`config.mk`:
```
export PLATFORM = ihp-sg13g2
export DESIGN_NAME = pulse_pattern_gen_flat
export DESIGN_NICKNAME = d
export VERILOG_FILES = /design/src/rtl/pulse_pattern_gen_if.sv /design/src/rtl/pulse_pattern_gen.sv /design/src/flat_wrapper.sv
export SDC_FILE = /design/constraint.sdc
export NUM_CORES = 1
export LEC_CHECK = 0
export BUFFER_PORTS_ARGS = -buffer_cell sg13g2_buf_2
export CAP_MARGIN = 15
export CORE_MARGIN = 20
export CORE_UTILIZATION = 40
export CTS_CLUSTER_SIZE = 7
export DETAILED_ROUTE_END_ITERATION = 10
export PLACE_DENSITY = 0.62
export SYNTH_ARGS = -nofsm -noshare
export SYNTH_HDL_FRONTEND = slang
export SYNTH_SLANG_ARGS = --single-unit
```
`constraint.sdc`:
```
create_clock -name clk -period 1.4 [get_ports clk]
set_input_delay 0 -clock clk [delete_from_list [all_inputs] [get_ports clk]]
set_output_delay 0 -clock clk [all_outputs]
set_load 0.005 [all_outputs]
```
`src/rtl/pulse_pattern_gen_if.sv`:
```
// pulse_pattern_gen_if: valid/ready segment command port
interface pulse_pattern_gen_if #(
    parameter int LEN_W = 4
);
    logic             cmd_valid;
    logic             cmd_ready;
    logic             cmd_level;
    logic [LEN_W-1:0] cmd_len;

    modport master (output cmd_valid, output cmd_level, output cmd_len, input cmd_ready);
    modport slave  (input cmd_valid, input cmd_level, input cmd_len, output cmd_ready);
endinterface

```
`src/rtl/pulse_pattern_gen.sv`:
```
// pulse_pattern_gen: replays queued (level, length) segments back-to-back on serial line A
module pulse_pattern_gen #(
    parameter int LEN_W = 4,
    parameter int DEPTH = 4
) (
    input  logic               clk,
    input  logic               rst_n,
    pulse_pattern_gen_if.slave cmd,
    input  logic               abort,
    output logic               A,
    output logic               busy,
    output logic               done
);
    localparam int AW = $clog2(DEPTH);

    typedef enum logic {IDLE, RUN} state_t;

    state_t           state;
    logic [LEN_W:0]   mem [DEPTH];
    logic [AW-1:0]    wp;
    logic [AW-1:0]    rp;
    logic [AW:0]      count;
    logic [LEN_W-1:0] cnt;
    logic [LEN_W:0]   head;
    logic             push;
    logic             pop;

    assign cmd.cmd_ready = count != (AW+1)'(DEPTH);
    assign push          = cmd.cmd_valid && cmd.cmd_ready && cmd.cmd_len != '0 && !abort;
    assign pop           = !abort && count != '0 && (state == IDLE || cnt == '0);
    assign head          = mem[rp];

    // segment storage; contents need no reset because count gates every read
    always_ff @(posedge clk)
        if (push) mem[wp] <= {cmd.cmd_level, cmd.cmd_len};

    // FIFO pointers and occupancy, flushed by abort
    always_ff @(posedge clk or posedge rst_n)
        if (rst_n) begin
            wp    <= '0;
            rp    <= '0;
            count <= '0;
        end else if (abort) begin
            wp    <= '0;
            rp    <= '0;
            count <= '0;
        end else begin
            wp    <= wp + AW'(push);
            rp    <= rp + AW'(pop);
            count <= count + (AW+1)'(push) - (AW+1)'(pop);
        end

    // sequencer: load a segment on pop, count it down, finish with a done pulse
    always_ff @(posedge clk or posedge rst_n)
        if (rst_n) begin
            state <= IDLE;
            A     <= 1'b0;
            busy  <= 1'b0;
            done  <= 1'b0;
            cnt   <= '0;
        end else begin
            done <= 1'b0;
            if (abort) begin
                state <= IDLE;
                A     <= 1'b0;
                busy  <= 1'b0;
                cnt   <= '0;
            end else if (pop) begin
                state <= RUN;
                A     <= head[LEN_W];
                busy  <= 1'b1;
                cnt   <= head[LEN_W-1:0] - 1'b1;
            end else if (state == RUN) begin
                if (cnt != '0) begin
                    cnt <= cnt - 1'b1;
                end else begin
                    state <= IDLE;
                    A     <= 1'b0;
                    busy  <= 1'b0;
                    done  <= 1'b1;
                end
            end
        end
endmodule

```
`src/flat_wrapper.sv`:
```
// flat-port wrapper written by rule: the top's interface ports become plain ports
module pulse_pattern_gen_flat 
#(
    parameter int LEN_W = 4,
    parameter int DEPTH = 4
)
  (clk, rst_n, abort, A, busy, done, cmd_cmd_valid, cmd_cmd_level, cmd_cmd_len, cmd_cmd_ready);
  pulse_pattern_gen_if #(.LEN_W(LEN_W)) cmd_i ();
  input  logic clk;
  input  logic rst_n;
  input  logic abort;
  output logic A;
  output logic busy;
  output logic done;
  input wire logic [$bits(cmd_i.cmd_valid)-1:0] cmd_cmd_valid;
  input wire logic [$bits(cmd_i.cmd_level)-1:0] cmd_cmd_level;
  input wire logic [$bits(cmd_i.cmd_len)-1:0] cmd_cmd_len;
  output wire logic [$bits(cmd_i.cmd_ready)-1:0] cmd_cmd_ready;
  assign cmd_i.cmd_valid = cmd_cmd_valid;
  assign cmd_i.cmd_level = cmd_cmd_level;
  assign cmd_i.cmd_len = cmd_cmd_len;
  assign cmd_cmd_ready = cmd_i.cmd_ready;
  pulse_pattern_gen #(.LEN_W(LEN_W), .DEPTH(DEPTH)) u_core (.clk(clk), .rst_n(rst_n), .cmd(cmd_i), .abort(abort), .A(A), .busy(busy), .done(done));
endmodule
```
==> results of run 1 <==
-- flip-flops by register name, indices dropped and copies added, names as in the netlist --
register      flops
u_core.mem       20
u_core.A          1
u_core.wp         2
u_core.rp         2
u_core.busy       1
u_core.state      1
u_core.cnt        4
u_core.done       1
u_core.count      3
-- cell usage in the layout, fill, tap and decap left out, drive strengths merged, types with 4 or more instances in the layout --
master       instances
dfrbpq              35
buf                 29
mux2                21
tiehi               20
a21oi               12
inv                  9
nor2                 9
or2                  6
mux4                 5
nor2b                5
o21ai                5
nor3                 5
nor4                 5
a22oi                4
nand2                4
nand2b               4
a221oi               4
xnor2                4
dlygate4sd3          4
-- how the worst max path moves through the flow --
stage                    startpoint                to  slack (ps)  cells after the start
floorplan             u_core.cnt[0]     u_core.cnt[1]         270                      5
global route                  abort  u_core.mem[2][4]          20                      7
CTS                           abort  u_core.mem[2][3]          80                      7
global placement      u_core.cnt[0]     u_core.cnt[1]         210                      5
finish                        abort  u_core.mem[2][3]         100                      7
detailed placement  u_core.count[2]  u_core.mem[3][4]         190                      6
-- power by group --
part           switching, mW  internal, mW  total [mW]
sequential            0.0769          1.57        1.65
clock                  0.244         0.246       0.491
combinational          0.167         0.203       0.369
total                  0.488          2.02        2.51
-- logic make-up after synthesis --
| family | after synthesis |
|---|---|
| simple gates | 49 |
| buf+inv | 14 |
| xor+xnor | 6 |
| mux | 26 |
| flops | 35 |
| compound gates | 27 |
| other cells | 1 |
-- metal layers --
| layer | part of all wire, % | GRT usage, % | vias to the layer above |
|---|---|---|---|
| Metal3 | 43 | 7.19 | 22 |
| Metal2 | 55 | 12.0 | 573 |
| Metal4 | 1.8 | 0.0549 | 0 |
| Metal5 | 0 | 0 | - |
| Metal1 | - | - | 678 |
-- cell type report --
| type | count | area (sq um) |
|---|---|---|
| Clock buffer | 9 | 131 |
| Multi-Input combinational cell | 108 | 1430 |
| Clock inverter | 5 | 27.2 |
| Tie cell | 20 | 145 |
| Inverter | 4 | 21.8 |
| Timing Repair Buffer | 24 | 232 |
| Sequential cell | 35 | 1710 |
| Fill cell | 452 | 4150 |
-- timing repair --
action | in CTS | in global routing
hold buffers | 4 | 0
setup buffers | 0 | 0
hold endpoints to repair | 11 | 0
-- per-stage QoR --
| stage | util, % | hold WS, ps | total power [mW] | setup WS (ps) | cells |
|---|---|---|---|---|---|
| 5_1_grt | 47.2 | 0.945 | 2.60 | 15.1 | 205 |
| 6_report | 47.2 | 12.2 | 2.51 | 100 | 205 |
| 4_1_cts | 47.2 | 8.15 | 2.51 | 84.1 | 205 |
| 3_5_place_dp | 44.3 | 182 | 2.02 | 186 | 187 |
| 2_1_floorplan | - | 114 | 1.93 | 272 | 177 |
| 3_3_place_gp | 44.3 | 180 | 2.00 | 207 | 187 |
==> results.cfg, run 1 <==
[flow_run]
cap_violations = 0

[sta]
finalCritPeriodShare_pct = 92.8
rsz0062_at_grt = false
slew_headroom_pct = 85.5
hold_viol = 0
final.min_clock_period_ps = 1300
drv_slew = 0
clock.fmax_mhz = 769
finClkSkew_ps = 5.96
drv_fanout = 0
tns_ps = 0
setup_viol = 0
worst_pin_slew_ps = 363

[synthesis]
yosysMostFrequentCell = dfrbpq_1
yosysSeqAreaShare_pct = 52.0
synthTopCellsByCount = dfrbpq_1, mux2_1, a21oi_1, nor2_1
yosys.area.top_type_share_pct = 52.0
synth.area.top_cells = dfrbpq_1, mux2_1, mux4_1, a21oi_1, a221oi_1
synth-compound-area-share_pct = 8.70
synth_xor_area_share_pct = 2.64
syn_inst = 158
synth_comb_area_leader = multiplexers
yosysWarnings = 1
ys.flop_type = dfrbpq_1
ys_seq_elements = 35
synth_top_area_cell = dfrbpq_1
avgSynthCellArea_sq_um = 20.9
synth_simple_gate_area_share_pct = 14.6
synthDistinctLibCells = 35
synth_area_sq_mm = 0.00329
synth_mux_area_share_pct = 17.4

[worst_setup_path]
critical_path.max_fanout = 7
cp_top_family = simple AND/OR/NAND/NOR gates
path_cells = dlygate4sd3_1, buf_2, nand2b_1, nor2_2, and2_1, nand3b_1, mux2_1
cp-end-kind = flop
rrSetupSlack_ps = 140
start_kind = input pin
crit_buf_inv = 2
reg2reg_to = u_core.cnt[1]
slowest_stage = dlygate4sd3_1
critPathRequiredTime_ps = 1510
timing.rr.start = u_core.cnt[0]
crit_type = input pin to flop
timing.critical_path.slowest_cell_delay_ps = 360
reg2reg_depth = 5
cp.arrival_ps = 1410

[route]
wirelength_metal2_mm = 2.89
num_vias = 1273
routed_wl_mm = 5.28
first_iter_violations = 55
drc = 0
wl_metal3_mm = 2.29
drt-vias-per-instance = 6.21
firstDrtPassIters = 4
wl_per_cell_um = 25.8
drtAntennaViolNets = 0
wl_metal4_um = 97

[grt]
antenna_found_initial = 0
grt_max_degree = 9
grt-ovfl-total = 0
grt_pass1_vias = 1354
grt_pass1_wl_mm = 8.88
grtUsageTotal_pct = 4.65

[cts]
root_buffer = buf_4
clock_sinks = 35
clk_latency_ps = 230
cts_resized = 0
numCtsBuffers = 9
cts.path.max_buffers = 2
clk_pin_slew_ps = 40
htree_num_levels = 3
cts_tree = done

[layout]
finalNetCount = 211
drive_above_1_share_pct = 12.7
design_area_sq_mm = 0.00370
diodes = 0
area_growth_syn_to_layout_pct = 12.3

[floorplanning]
start_util_pct = 42.0
nWellTaps = 0
die_w_um = 131
rows = 23
die_height_um = 131
dieArea_sq_mm = 0.0171
io_pins = 13
core-area_sq_mm = 0.00785

[placement]
port_buffers = 12
hpwl_mm = 3.92
place_area_sq_mm = 0.00348
gp_congestion = 0.509

[power_and_ir_drop]
power_density_mw_per_mm2 = 677
vdd_ir_drop_max_uv = 2900
power_leakage_nw = 277

[hold_path]
hp-class = input pin to flop
holdPathEnd = u_core.mem[3][2]
min_path_cells = 2
min_from = cmd_cmd_len[2]

[run_status]
status = completed
Power figures use the tool's default switching activity.
==> inputs of run 2 (changes only) <==
Settings changed: CORE_ASPECT_RATIO set to 1.1.
==> run 2 against run 1 <==
Clock-buffer cell count is the same. Via count increased by 2.4%. Global-route usage down 0.073 points. Critical path type is now flop to flop. Critical endpoint is now u_core.cnt[1]. Largest cell class unchanged.
==> results.cfg, run 2 (synthesis gave the netlist of run 1 again) <==
[sta]
clock.fmax_mhz = 782
final.min_clock_period_ps = 1280
whs_ps = 9.77
hold_viol = 0
slew_headroom_pct = 84.6
tns_ps = 0
worst_pin_slew_ps = 386
finClkSkew_ps = 4.87
drv_fanout = 0
finalCritPeriodShare_pct = 91.3
rsz0062_at_grt = false
setup_slack_ps = 121
drv_slew = 0
setup_viol = 0

[layout]
layout_commonest_cell = dfrbpq_1
design_area_sq_mm = 0.00372
drive_above_1_share_pct = 12.6
diodes = 0
most-common-layout-cells = dfrbpq_1, mux2_1, tiehi
regMostFlops = u_core.mem
largest_reg_flops = 20
final_cell_count_no_fill = 207
finalNetCount = 213
top_regs = u_core.mem: 20 flops, u_core.cnt: 4 flops, u_core.count: 3 flops
area_growth_syn_to_layout_pct = 13.0

[route]
wirelength_metal2_mm = 2.81
drtAntennaViolNets = 0
wl_metal4_um = 99
highest_layer = Metal4
drc = 0
routed_wl_mm = 5.14
first_iter_violations = 54
wl_metal3_mm = 2.23
num_vias = 1304
drt-vias-per-instance = 6.30
firstDrtPassIters = 4
wl_per_cell_um = 24.8

[floorplanning]
rows = 24
die_height_um = 135
dieArea_sq_mm = 0.0171
nWellTaps = 0
io_pins = 13
core-area_sq_mm = 0.00779
start_util_pct = 42.3
die_w_um = 127

[worst_setup_path]
path_cells = or4_1, a21oi_2, buf_1, a22oi_1, a21oi_1, nor2b_1
cp-end-kind = flop
critPathRequiredTime_ps = 1510
start_kind = flop
cp.arrival_ps = 1380
crit_type = flop to flop
slowest_stage = or4_1
timing.critical_path.slowest_cell_delay_ps = 290
critical_path.max_fanout = 8

[cts]
root_buffer = buf_4
numCtsBuffers = 9
clk_latency_ps = 230
clock_sinks = 35
cts_tree = done
postCtsSetupRepairBufs = 0
htree_num_levels = 3
cts.path.max_buffers = 2
clk_pin_slew_ps = 40

[grt]
grt_max_degree = 9
antenna_found_initial = 0
grt_pass1_wl_mm = 8.52
grt-ovfl-total = 0
grt_pass1_vias = 1395
grtUsageTotal_pct = 4.57

[placement]
gp_congestion = 0.474
place_ws_ps = 150
port_buffers = 12
placedCellCount = 188
hpwl_mm = 3.82
place_area_sq_mm = 0.00348

[hold_path]
hp-class = input pin to flop

[power_and_ir_drop]
power_density_mw_per_mm2 = 670
vdd_ir_drop_max_uv = 10900
power_leakage_nw = 268

[flow_run]
cap_violations = 0

[run_status]
status = completed
## run 2: final timing paths
path / slack (ps) / depth (start not counted) / end / startpoint
min: 10 / 2 / u_core.mem[0][2] / cmd_cmd_len[2]
min in group asynchronous: 180 / 2 / u_core.count[1] / rst_n
max in group asynchronous: 930 / 3 / u_core.rp[1] / rst_n
min reg2reg: 310 / 2 / u_core.A / u_core.A
max reg2reg: 120 / 6 / u_core.cnt[1] / u_core.cnt[0]
max: 120 / 6 / u_core.cnt[1] / u_core.cnt[0]
## run 2: what timing repair did
action | CTS | global route
hold endpoints to repair | 12 | 0
gates resized for setup | 0 | 0
hold buffers | 5 | 0
## run 2: routing by layer
layer / vias to the layer above / GRT usage, %
Metal4: 0 / 0
Metal1: 684 / -
Metal3: 22 / 7.07
Metal2: 598 / 11.9
Metal5: - / 0
## run 2: critical path: cells and delay by family (launching register included)
kind,cells,cell delay [ps]
DFF,1,240
AOI/OAI and AO/OA,3,350
buffers and inverters,1,160
and+or+nand+nor,2,400
## run 2: power breakdown
group	switching [mW]	total, mW	internal, mW
combinational	0.159	0.363	0.204
sequential	0.0732	1.64	1.57
clock	0.245	0.491	0.246
## run 2: cell type report
type,count,area [sq um]
clock buffers,9,131
clock inverters,5,27.2
fillers,465,4070
inverters,4,21.8
multi-input cells,108,1430
flip-flops and latches,35,1710
tie cells,20,145
repair buffers,26,256
## run 2: per-stage QoR
stage                     utilization (%)  total power [mW]
final                                47.8              2.50
after detailed placement             44.7              2.01
after CTS                            47.8              2.51
after floorplan                         -              1.93
after global routing                 47.8              2.60
after global placement               44.7              2.01
==> inputs of run 3 (changes only) <==
Settings changed: CELL_PAD_IN_SITES_DETAIL_PLACEMENT set to 1, CELL_PAD_IN_SITES_GLOBAL_PLACEMENT set to 1, PLACE_DENSITY 0.62 to 0.71.
==> run 3 against run 2 <==
Worst setup slack better by 16 ps. Die area unchanged. Cell area up 0.19%. Register-to-register slack better by 20 ps. Sequential share of layout area down 0.090 points. Worst hold slack better by 3.4 ps. Global-route usage grew 0.62 points. Via count increased by 1.8%. Combinational power is 4% higher. Largest power group unchanged. Highest routed layer unchanged.
==> results.cfg, run 3 (synthesis gave the netlist of run 1 again) <==
[run_status]
status = completed

[worst_setup_path]
cp.arrival_ps = 1370
start_kind = flop
critPathRequiredTime_ps = 1510
cp-end-kind = flop
critical_path.max_fanout = 8
reg2reg_depth = 5
crit_type = flop to flop

[cts]
postCtsHoldBufs = 4
cts_tree = done
root_buffer = buf_4
cts_resized = 0
postCtsSetupRepairBufs = 0
numCtsBuffers = 9
clk_pin_slew_ps = 40
htree_num_levels = 3
clk_latency_ps = 230
cts.path.max_buffers = 2
clock_sinks = 35

[floorplanning]
core-area_sq_mm = 0.00779
io_pins = 13
dieArea_sq_mm = 0.0171
nWellTaps = 0
die_height_um = 135
die_w_um = 127
rows = 24
start_util_pct = 42.3

[sta]
slew_headroom_pct = 86.8
hold_viol = 0
setup_slack_ps = 138
finalCritPeriodShare_pct = 90.2
worst_pin_slew_ps = 331
rsz0062_at_grt = false
drv_fanout = 0
finClkSkew_ps = 3.70
drv_slew = 0
clock.fmax_mhz = 792
final.min_clock_period_ps = 1260
setup_viol = 0
tns_ps = 0

[layout]
most-common-layout-cells = dfrbpq_1, mux2_1, tiehi
regMostFlops = u_core.mem
area_growth_syn_to_layout_pct = 13.2
largest_reg_flops = 20
layout_commonest_cell = dfrbpq_1
top_regs = u_core.mem: 20 flops, u_core.cnt: 4 flops, u_core.count: 3 flops
finalNetCount = 214
diodes = 0
drive_above_1_share_pct = 12.5

[hold_path]
hp-class = input pin to flop
min_path_cells = 2

[grt]
antenna_found_initial = 0
grt_pass1_wl_mm = 9.33
grt-ovfl-total = 0
grt_max_degree = 9
grt_pass1_vias = 1432
grtUsageTotal_pct = 5.19

[route]
firstDrtPassIters = 4
routed_wl_mm = 5.91
drc = 0
wl_per_cell_um = 28.4
drtAntennaViolNets = 0
drt-vias-per-instance = 6.38
num_vias = 1327
first_iter_violations = 55

[power_and_ir_drop]
power_leakage_nw = 255
power_density_mw_per_mm2 = 674
seqPwrFrac_pct = 65.6
p_comb_share_pct = 15.0
internal_power_mw = 2.02
switching_share_pct = 19.6
vdd_ir_drop_max_uv = 3400
p_switching_mw = 0.493
clock_power_share_pct = 19.4

[placement]
port_buffers = 12
place_ws_ps = 181
gp_congestion = 0.456
hpwl_mm = 4.46

[flow_run]
cap_violations = 0
-- run 3: cell types whose count changed in the layout (fill, tap and decap cells not counted) --
cell   before  now
buf_1       9   10
-- run 3: path summary, 6_finish.rpt --
kind	from	to	slack (ps)
worst max-delay path	u_core.cnt[0]	u_core.cnt[1]	140
worst min-delay path	cmd_cmd_len[1]	u_core.mem[3][1]	10
worst max register to register	u_core.cnt[0]	u_core.cnt[1]	140
worst min register to register	u_core.busy	u_core.busy	310
max in group asynchronous	rst_n	u_core.cnt[0]	900
min in group asynchronous	rst_n	u_core.state	160
-- run 3: power by group through the flow --
stage          Sequential (mW)  Combinational (mW)  Clock, mW
2_1_floorplan             1.63               0.302          0
5_1_grt                   1.66               0.416      0.542
4_1_cts                   1.65               0.378      0.499
3_3_place_gp              1.66               0.352          0
6_report                  1.65               0.376      0.487
3_5_place_dp              1.67               0.363          0
-- run 3: area by class of cell --
class                           count  area (sq um)
Clock inverter                      5          27.2
Fill cell                         514          4060
Sequential cell                    35          1710
Timing Repair Buffer               27           263
Inverter                            4          21.8
Multi-Input combinational cell    108          1430
Clock buffer                        9           131
Tie cell                           20           145
-- run 3: critical path, cell delays in order (launching register included) --
cell	delay, ps
dfrbpq_1	240
or4_1	290
a21oi_2	190
mux2_2	230
a21oi_1	80
nor2b_1	110
-- run 3: per-layer routing --
layer / global-route usage [%] / vias up / routed length, um / part of all wire [%]
Metal2: 14.4 / 626 / 3520 / 60
Metal3: 7.19 / 18 / 2270 / 38
Metal5: 0 / - / 0 / 0
Metal4: 0.198 / 0 / 127 / 2.1
Metal1: - / 683 / - / -
-- run 3: per-stage QoR --
step           hold slack [ps]  instance area [sq um]  util [%]  total power [mW]  cells
2_1_floorplan              114                   3430         -              1.93    177
3_3_place_gp               181                   3490      44.8              2.01    189
3_5_place_dp               182                   3490      44.8              2.03    189
4_1_cts                  0.826                   3710      47.6              2.53    207
5_1_grt                   6.52                   3730      47.9              2.62    208
6_report                  13.2                   3730      47.9              2.51    208
